--- src/rtl/fcmp_pkg.sv ---
// fcmp_pkg: shared definitions for the FP compare/select pipe.
//   fcmp_op_t      - 3-bit op encoding (5-7 illegal)
//   FCMP_CANON_NAN - canonical quiet NaN (used only when FCMP_NAN_EN is defined)
//   EXP_MSB/EXP_LSB - exponent field bounds of an IEEE-754 single
package fcmp_pkg;

  typedef enum logic [2:0] {
    FEQ  = 3'd0,
    FLT  = 3'd1,
    FLE  = 3'd2,
    FMIN = 3'd3,
    FMAX = 3'd4
  } fcmp_op_t;

  localparam logic [31:0] FCMP_CANON_NAN = 32'h7FC0_0000;
  localparam int unsigned EXP_MSB = 30;
  localparam int unsigned EXP_LSB = 23;

endpackage

--- src/rtl/fcmp_core.sv ---
// fcmp_core: combinational compare/select datapath.
//   op [2:0]  - fcmp_op_t code
//   x1, x2    - IEEE-754 single operands
//   y         - {31'b0, flag} for FEQ/FLT/FLE, selected operand for FMIN/FMAX,
//               zero for illegal ops
// Optional NaN handling is enabled by defining FCMP_NAN_EN.
module fcmp_core
  import fcmp_pkg::*;
(
  input  logic [2:0]  op,
  input  logic [31:0] x1,
  input  logic [31:0] x2,
  output logic [31:0] y
);

  // Denormals are flushed: when both exponents are zero the pair is equal.
  function automatic logic both_zero(input logic [31:0] a, input logic [31:0] b);
    return (a[EXP_MSB:EXP_LSB] == '0) && (b[EXP_MSB:EXP_LSB] == '0);
  endfunction

  function automatic logic less(input logic [31:0] a, input logic [31:0] b);
    logic r;
    if (both_zero(a, b))
      r = 1'b0;
    else if (a[31] != b[31])
      r = a[31];
    else if (!a[31])
      r = a[30:0] < b[30:0];
    else
      r = a[30:0] > b[30:0];
    return r;
  endfunction

  logic eq, lt, le, lt21;
  logic [31:0] min_y, max_y;

  assign eq   = both_zero(x1, x2) | (x1 == x2);
  assign lt   = less(x1, x2);
  assign lt21 = less(x2, x1);
  assign le   = eq | lt;

`ifdef FCMP_NAN_EN
  logic n1, n2;
  assign n1 = (x1[EXP_MSB:EXP_LSB] == '1) && (x1[EXP_LSB-1:0] != '0);
  assign n2 = (x2[EXP_MSB:EXP_LSB] == '1) && (x2[EXP_LSB-1:0] != '0);

  always_comb begin
    min_y = lt21 ? x2 : x1;
    max_y = lt   ? x2 : x1;
    if (n1 && n2) begin
      min_y = FCMP_CANON_NAN;
      max_y = FCMP_CANON_NAN;
    end else if (n1) begin
      min_y = x2;
      max_y = x2;
    end else if (n2) begin
      min_y = x1;
      max_y = x1;
    end
  end

  always_comb begin
    y = '0;
    case (op)
      FEQ:     y[0] = eq & ~(n1 | n2);
      FLT:     y[0] = lt & ~(n1 | n2);
      FLE:     y[0] = le & ~(n1 | n2);
      FMIN:    y    = min_y;
      FMAX:    y    = max_y;
      default: y    = '0;
    endcase
  end
`else
  // Ties (including +0/-0) fall through to x1.
  assign min_y = lt21 ? x2 : x1;
  assign max_y = lt   ? x2 : x1;

  always_comb begin
    y = '0;
    case (op)
      FEQ:     y[0] = eq;
      FLT:     y[0] = lt;
      FLE:     y[0] = le;
      FMIN:    y    = min_y;
      FMAX:    y    = max_y;
      default: y    = '0;
    endcase
  end
`endif

endmodule

--- src/rtl/fcmp_pipe.sv ---
// fcmp_pipe: two-stage FP compare/select unit with valid/ready on both sides.
//   clk, rst (sync, active-high)
//   in_valid/in_ready, in_op[2:0], in_x1, in_x2, in_tag[TAG_W-1:0]  - dispatch side
//   out_valid/out_ready, out_y, out_tag[TAG_W-1:0]                  - writeback side
// Latency 2 cycles, 1 op/cycle throughput, up to two ops buffered under stall.
// Optional macro: FCMP_NAN_EN (NaN-aware compare/select in fcmp_core).
module fcmp_pipe
  import fcmp_pkg::*;
#(
  parameter int unsigned TAG_W = 5
) (
  input  logic             clk,
  input  logic             rst,
  input  logic             in_valid,
  output logic             in_ready,
  input  logic [2:0]       in_op,
  input  logic [31:0]      in_x1,
  input  logic [31:0]      in_x2,
  input  logic [TAG_W-1:0] in_tag,
  output logic             out_valid,
  input  logic             out_ready,
  output logic [31:0]      out_y,
  output logic [TAG_W-1:0] out_tag
);

  logic             s1_valid;
  logic [2:0]       s1_op;
  logic [31:0]      s1_x1, s1_x2;
  logic [TAG_W-1:0] s1_tag;

  logic             s2_valid;
  logic [31:0]      s2_y;
  logic [TAG_W-1:0] s2_tag;

  logic             s2_en, s1_adv, accept;
  logic [31:0]      core_y;

  assign s2_en    = ~s2_valid | out_ready;
  assign s1_adv   = s1_valid & s2_en;
  assign in_ready = ~s1_valid | s1_adv;
  assign accept   = in_valid & in_ready;

  fcmp_core u_core (
    .op (s1_op),
    .x1 (s1_x1),
    .x2 (s1_x2),
    .y  (core_y)
  );

  always_ff @(posedge clk) begin
    if (rst) begin
      s1_valid <= 1'b0;
      s1_op    <= '0;
      s1_x1    <= '0;
      s1_x2    <= '0;
      s1_tag   <= '0;
    end else if (accept) begin
      s1_valid <= 1'b1;
      s1_op    <= in_op;
      s1_x1    <= in_x1;
      s1_x2    <= in_x2;
      s1_tag   <= in_tag;
    end else if (s1_adv) begin
      s1_valid <= 1'b0;
    end
  end

  // S2 data only moves on an actual advance, so it is bit-stable under stall.
  always_ff @(posedge clk) begin
    if (rst) begin
      s2_valid <= 1'b0;
      s2_y     <= '0;
      s2_tag   <= '0;
    end else if (s2_en) begin
      s2_valid <= s1_valid;
      if (s1_valid) begin
        s2_y   <= core_y;
        s2_tag <= s1_tag;
      end
    end
  end

  assign out_valid = s2_valid;
  assign out_y     = s2_y;
  assign out_tag   = s2_tag;

endmodule

--- config.mk ---
export PLATFORM = asap7
export DESIGN_NAME = fcmp_pipe
export DESIGN_NICKNAME = d
export VERILOG_FILES = /design/src/rtl/fcmp_pkg.sv /design/src/rtl/fcmp_core.sv /design/src/rtl/fcmp_pipe.sv
export SDC_FILE = /design/constraint.sdc
export NUM_CORES = 1
export LEC_CHECK = 0
export BUFFER_PORTS_ARGS = -buffer_cell BUFx2_ASAP7_75t_R
export CAP_MARGIN = 0
export CORE_MARGIN = 3
export CORE_UTILIZATION = 25
export CORNER = BC
export DETAILED_ROUTE_END_ITERATION = 10
export SETUP_SLACK_MARGIN = 2.0
export SLEW_MARGIN = 20
export SYNTH_ARGS = -nofsm -noshare
export SYNTH_HDL_FRONTEND = slang
export SYNTH_SLANG_ARGS = --single-unit
--- constraint.sdc ---
# times in ps, capacitances in fF
create_clock -name clk -period 380 [get_ports clk]
set_input_delay 38 -clock clk [delete_from_list [all_inputs] [get_ports clk]]
set_output_delay 38 -clock clk [all_outputs]
set_load 1 [all_outputs]
==> results of run 1 <==
==> area by class of cell <==
class / instances / area (um^2) / share of cell area
Inverter: 112 / 4.93 / 0.0454
Tap cell: 142 / 4.14 / 0.0381
Multi-Input combinational cell: 475 / 52.1 / 0.479
Clock buffer: 12 / 2.03 / 0.0187
Clock inverter: 4 / 0.350 / 0.00322
Timing Repair Buffer: 170 / 12.7 / 0.117
Sequential cell: 111 / 32.4 / 0.298
==> kinds of logic after synthesis <==
| group | share of synthesized area |
|---|---|
| AOI/OAI and AO/OA | 0.435 |
| xor gates and xnor gates | 0.0323 |
| and+or+nand+nor | 0.0812 |
| buffers and inverters | 0.105 |
| adders and majority gates | 0.00278 |
| DFF | 0.343 |
==> per-stage QoR <==
stage	hold slack, ps	util	area, um^2
floorplan	32.7	-	94.3
global placement	47.6	0.277	103
detailed placement	47.2	0.277	103
CTS	0.0138	0.287	107
global route	0.0345	0.292	109
finish	3.99	0.292	109
==> worst max-delay path by stage <==
stage	from	end	slack [ps]	cells after the start
floorplan	s1_x1[24]	out_y[28]	81	12
global placement	s1_x1[24]	out_y[6]	59	11
detailed placement	s1_x1[24]	out_y[6]	55	11
CTS	s1_x1[24]	out_y[6]	55	11
global route	s1_x1[24]	out_y[14]	41	11
finish	s1_x1[24]	out_y[14]	48	11
==> worst register-to-register path: cells and delay by family (launching register included) <==
| family | cells | stage delay (ps) |
|---|---|---|
| AND/OR/NAND/NOR | 2 | 61 |
| AO/OA/AOI/OAI | 6 | 155 |
| buffers and inverters | 3 | 56 |
| flip-flops | 1 | 52 |
==> cell usage after synthesis, types with 2 or more instances <==
cell / count
XNOR2x2: 11
MAJx2: 2
XOR2x2: 8
AO211x2: 2
OR3x1: 6
OR4x1: 5
AO221x1: 5
AOI22x1: 4
NAND3x1: 2
AND2x2: 8
BUFx6f: 5
OR2x2: 2
AOI21x1: 3
AO22x1: 12
AO21x1: 122
AND4x1: 4
BUFx3: 4
NOR2x1: 4
AND5x1: 2
NAND2x1: 48
AOI221x1: 4
OA211x2: 131
INVx1: 111
OA31x2: 12
DFFHQNx1: 111
BUFx2: 54
OA21x2: 71
==> per-layer routing <==
| layer | up-vias | routed length [um] | GRT usage |
|---|---|---|---|
| M1 | 2939 | - | - |
| M2 | 4094 | 1070 | 0.104 |
| M3 | 424 | 1170 | 0.0862 |
| M4 | 73 | 341 | 0.0321 |
| M5 | 8 | 116 | 0.0176 |
| M6 | 0 | 0 | 0 |
| M7 | - | 0 | 0 |
==> report_power, final <==
part	leakage, nW	switching, mW	internal, mW
Combinational	45.8	0.172	0.186
Sequential	17.9	0.0274	0.474
Clock	2.09	0.164	0.152
Total	65.7	0.363	0.812
==> flip-flops by register name, indices dropped and copies added (netlist names) <==
name / flops
s1_x1: 32
s1_op: 3
s1_x2: 32
out_valid: 1
out_y: 32
out_tag: 5
s1_tag: 5
s1_valid: 1
==> timing repair <==
action                                 4_1_cts  5_1_grt
endpoints found under the hold margin       17       29
setup buffers                                0        0
hold buffers                                16       29
==> flow_metrics.py, run 1 <==
metrics = {
    "global_route": {
        "grt_pass1_vias": 6725,
        "grt_max_degree": 75,
        "grt_pass1_wl_um": 3920,
        "grt.overflow.total": 0,
        "grtUsageTotal": 0.0487,
    },
    "logic_synthesis": {
        "syn_area_um2": 94.3,
        "synth_flop_cell": "DFFHQNx1",
        "synth_cell_types": 35,
        "synthCells": 761,
        "seq_area_frac_synth": 0.343,
        "synthArstFlopShare": 0,
        "syn_nets": 837,
        "synth_top_cell_by_area": "DFFHQNx1",
        "netlist.area_leader.share": 0.343,
        "synth.avg_cell_area_um2": 0.124,
        "ys_warn_count": 1,
        "synthTopCellsByArea": "DFFHQNx1, OA211x2, AO21x1, OA21x2, INVx1",
        "ys_ff_latch": 111,
    },
    "setup_path": {
        "cp.arrival_ps": 378,
        "crit_path_top_delay_cell": "DFFHQNx1",
        "reg2reg_slack_ps": 48,
        "r2r-end": "out_y[14]",
        "cp.buffers_inverters": 3,
        "max_stage_delay_ps": 52,
        "startpoint_type": "flop",
        "worstPathMaxFanout": 27,
        "path_cells": "INVx1 -> AO222x2 -> OR4x1 -> OR4x1 -> INVx1 -> AO221x1 -> AO211x2 -> BUFx3 -> OA21x2 -> AO21x1 -> OA21x2",
        "critPathTopFamily": "compound AO/OA/AOI/OAI gates",
        "crit_required_ps": 426,
        "worstSetupPathType": "reg -> reg",
        "cp-end-kind": "flop",
        "r2r_cells": 11,
        "rr_startpoint": "s1_x1[24]",
    },
    "placed_design": {
        "place_hpwl_um": 1890,
        "portBuffers": 114,
        "place_congestion": 0.532,
        "placed_cells": 965,
        "dp_slack_ps": 54.7,
    },
    "timing": {
        "hold_viol": 0,
        "rsz0062_at_grt": "no",
        "timing.final.crit_share": 0.875,
        "setup_viol": 0,
        "maxSlewViolCount": 0,
        "worst_pin_slew_ps": 181,
        "fmax_mhz": 3010,
        "finalClockSkew_ps": 6.17,
        "fin_crit_ps": 332,
        "tns_ps": 0,
        "finalWorstSetupSlack_ps": 47.5,
        "timing.slew.headroom": 0.435,
    },
    "finish": {
        "drive_gt1_frac": 0.498,
        "instances_no_fill": 1026,
        "area_delta_synth_final_pct": 15.2,
        "diodes": 0,
        "n_fill_cell": 1714,
        "final_common_cell": "BUFx2",
        "layout.nets": 955,
        "final_cell_mix": "BUFx2, OA211x2, AO21x1, DFFHQNx1, INVx1",
    },
    "routing": {
        "drc": 0,
        "wl_per_cell_um": 2.63,
        "detail-route-antenna-nets": 0,
        "num_vias": 7538,
        "wl_um": 2690,
        "viasPerCell": 7.35,
        "drt_iter0_markers": 132,
        "dr.pass1.iters": 3,
    },
    "min_path": {
        "hold_class": "in -> reg",
        "hold_start": "in_x1[16]",
        "min_delay_path_depth": 2,
        "hold_path_end": "s1_x1[16]",
    },
    "clock_network": {
        "cts.repair.resized": 0,
        "cts_buffer_depth": 2,
        "cts_tree": "built",
        "htreeDepth": 3,
        "clk_latency_ps": 55,
        "cts-root-buf": "BUFx4",
        "clk_pin_slew_worst_paths_ps": 29,
        "cts.sinks": 111,
        "numCtsBuffers": 9,
    },
    "die": {
        "fp-row-count": 71,
        "die_w_um": 25.4,
        "dieArea_um2": 646,
        "initial_utilization": 0.254,
        "ios": 115,
        "core_um2": 372,
        "die_h_um": 25.4,
    },
    "power": {
        "cellLeakagePower_nw": 65.7,
        "power_density_mw_per_mm2": 10800,
        "total_power_mw": 1.18,
        "worst_ir_drop_vdd_uv": 3890,
    },
    "outcome": {
        "status": "completed",
    },
    "job": {
        "maxCapViolCount": 0,
    },
}
Power figures use the tool's default switching activity.
==> run 2, diff against run 1 <==
Settings changed: RECOVER_POWER set to 50, SLEW_MARGIN 20 to not set.
==> run 2 against run 1 <==
  * Clock skew down 0.13 ps
  * Sequential power about the same
  * Count of clock-buffer cells in the layout unchanged
  * Worst setup slack better by 0.21 ps
  * Critical path depth unchanged
  * Critical endpoint unchanged
  * First-iteration DRC count up 28%
==> flow_metrics.py, run 2 (synthesized netlist as in run 1, its figures left out) <==
metrics = {
    "outcome": {
        "status": "completed",
    },
    "finish": {
        "instances_no_fill": 1026,
        "layout.nets": 955,
        "area_delta_synth_final_pct": 15.1,
        "drive_gt1_frac": 0.497,
        "final_common_cell": "BUFx2",
        "diodes": 0,
        "final_cell_mix": "BUFx2, OA211x2, AO21x1, INVx1, DFFHQNx1",
    },
    "routing": {
        "wl_um": 2700,
        "wl_per_cell_um": 2.63,
        "drt_iter0_markers": 169,
        "detail-route-antenna-nets": 0,
        "viasPerCell": 7.35,
        "num_vias": 7546,
        "drc": 0,
        "dr_wl_m4_um": 346,
        "m2_length_um": 1060,
        "wl_m3_um": 1170,
        "dr.pass1.iters": 4,
    },
    "placed_design": {
        "place_congestion": 0.532,
        "placed_cells": 965,
        "place_hpwl_um": 1890,
        "portBuffers": 114,
    },
    "timing": {
        "setup_viol": 0,
        "rsz0062_at_grt": "no",
        "hold_viol": 0,
        "fmax_mhz": 3010,
        "worst_pin_slew_ps": 214,
        "finalClockSkew_ps": 6.04,
        "timing.final.crit_share": 0.874,
        "tns_ps": 0,
        "fin_crit_ps": 332,
        "maxSlewViolCount": 0,
        "timing.slew.headroom": 0.332,
    },
    "die": {
        "initial_utilization": 0.254,
        "die_w_um": 25.4,
        "core_um2": 372,
        "dieArea_um2": 646,
        "fp-row-count": 71,
        "ios": 115,
        "die_h_um": 25.4,
    },
    "setup_path": {
        "critPathTopFamily": "compound AO/OA/AOI/OAI gates",
        "worstPathMaxFanout": 27,
        "cp.arrival_ps": 378,
        "cp.buffers_inverters": 3,
        "startpoint_type": "flop",
        "path_cells": "INVx1 -> AO222x2 -> OR4x1 -> OR4x1 -> INVx1 -> AO221x1 -> AO211x2 -> BUFx3 -> OA21x2 -> AO21x1 -> OA21x2",
        "worstSetupPathType": "reg -> reg",
        "max_stage_delay_ps": 52,
        "crit_path_top_delay_cell": "DFFHQNx1",
        "cp-end-kind": "flop",
        "crit_required_ps": 426,
    },
    "power": {
        "power_density_mw_per_mm2": 10800,
        "cellLeakagePower_nw": 65.6,
        "worst_ir_drop_vdd_uv": 3900,
    },
    "min_path": {
        "hold_class": "in -> reg",
    },
    "clock_network": {
        "numCtsBuffers": 9,
        "clk_pin_slew_worst_paths_ps": 29,
        "postCtsSetupBuffers": 0,
        "cts_tree": "built",
        "clk_latency_ps": 55,
        "cts.repair.resized": 0,
        "htreeDepth": 3,
        "cts_hold_buf": 16,
        "cts-root-buf": "BUFx4",
        "cts.sinks": 111,
        "cts_buffer_depth": 2,
    },
    "job": {
        "maxCapViolCount": 0,
    },
    "global_route": {
        "grtUsageTotal": 0.0487,
        "grt_max_degree": 75,
        "grt_pass1_wl_um": 3920,
        "grt.overflow.total": 0,
        "grt_pass1_vias": 6725,
    },
}
-- run 2: cell count changes in the layout (fill, tap and decap cells not counted) --
cell / before / now
INVx1: 110 / 111
INVx2: 2 / 1
BUFx3: 8 / 7
BUFx2: 159 / 161
BUFx6f: 3 / 2
-- run 2: worst paths after layout --
check / to / start / slack [ps] / cells after the start
max reg2reg: out_y[14] / s1_x1[24] / 48 / 11
min reg2reg: out_y[0] / out_y[0] / 50 / 1
min: s1_x1[16] / in_x1[16] / 4 / 2
max: out_y[14] / s1_x1[24] / 48 / 11
-- run 2: metrics by stage --
step | instance area, um^2 | hold WS [ps] | worst slack, ps | total power, mW | utilization
detailed placement | 103 | 47.2 | 54.7 | 0.864 | 0.277
floorplan | 94.3 | 32.7 | 81.1 | 0.816 | -
CTS | 107 | 0.0138 | 55.5 | 1.17 | 0.287
global route | 109 | 0.0345 | 41.0 | 1.21 | 0.292
finish | 109 | 3.95 | 47.7 | 1.18 | 0.292
global placement | 103 | 47.6 | 58.9 | 0.863 | 0.277
-- run 2: power by group --
group / switching [mW] / leakage [nW] / internal [mW]
sequential: 0.0273 / 17.9 / 0.474
combinational: 0.172 / 45.6 / 0.187
clock: 0.164 / 2.09 / 0.152
total: 0.363 / 65.6 / 0.813
-- run 2: layout make-up --
| cell class | count | area, um^2 |
|---|---|---|
| fillers | 1717 | 263 |
| multi-input cells | 475 | 52.1 |
| clock buffers | 12 | 2.03 |
| repair buffers | 170 | 12.6 |
| well taps | 142 | 4.14 |
| flip-flops and latches | 111 | 32.4 |
| clock inverters | 4 | 0.350 |
| inverters | 112 | 4.91 |
-- run 2: routing by layer --
layer	vias to the layer above	global-route usage
M6	0	0
M3	425	0.0862
M7	-	0
M2	4097	0.104
M5	8	0.0176
M4	77	0.0321
M1	2939	-
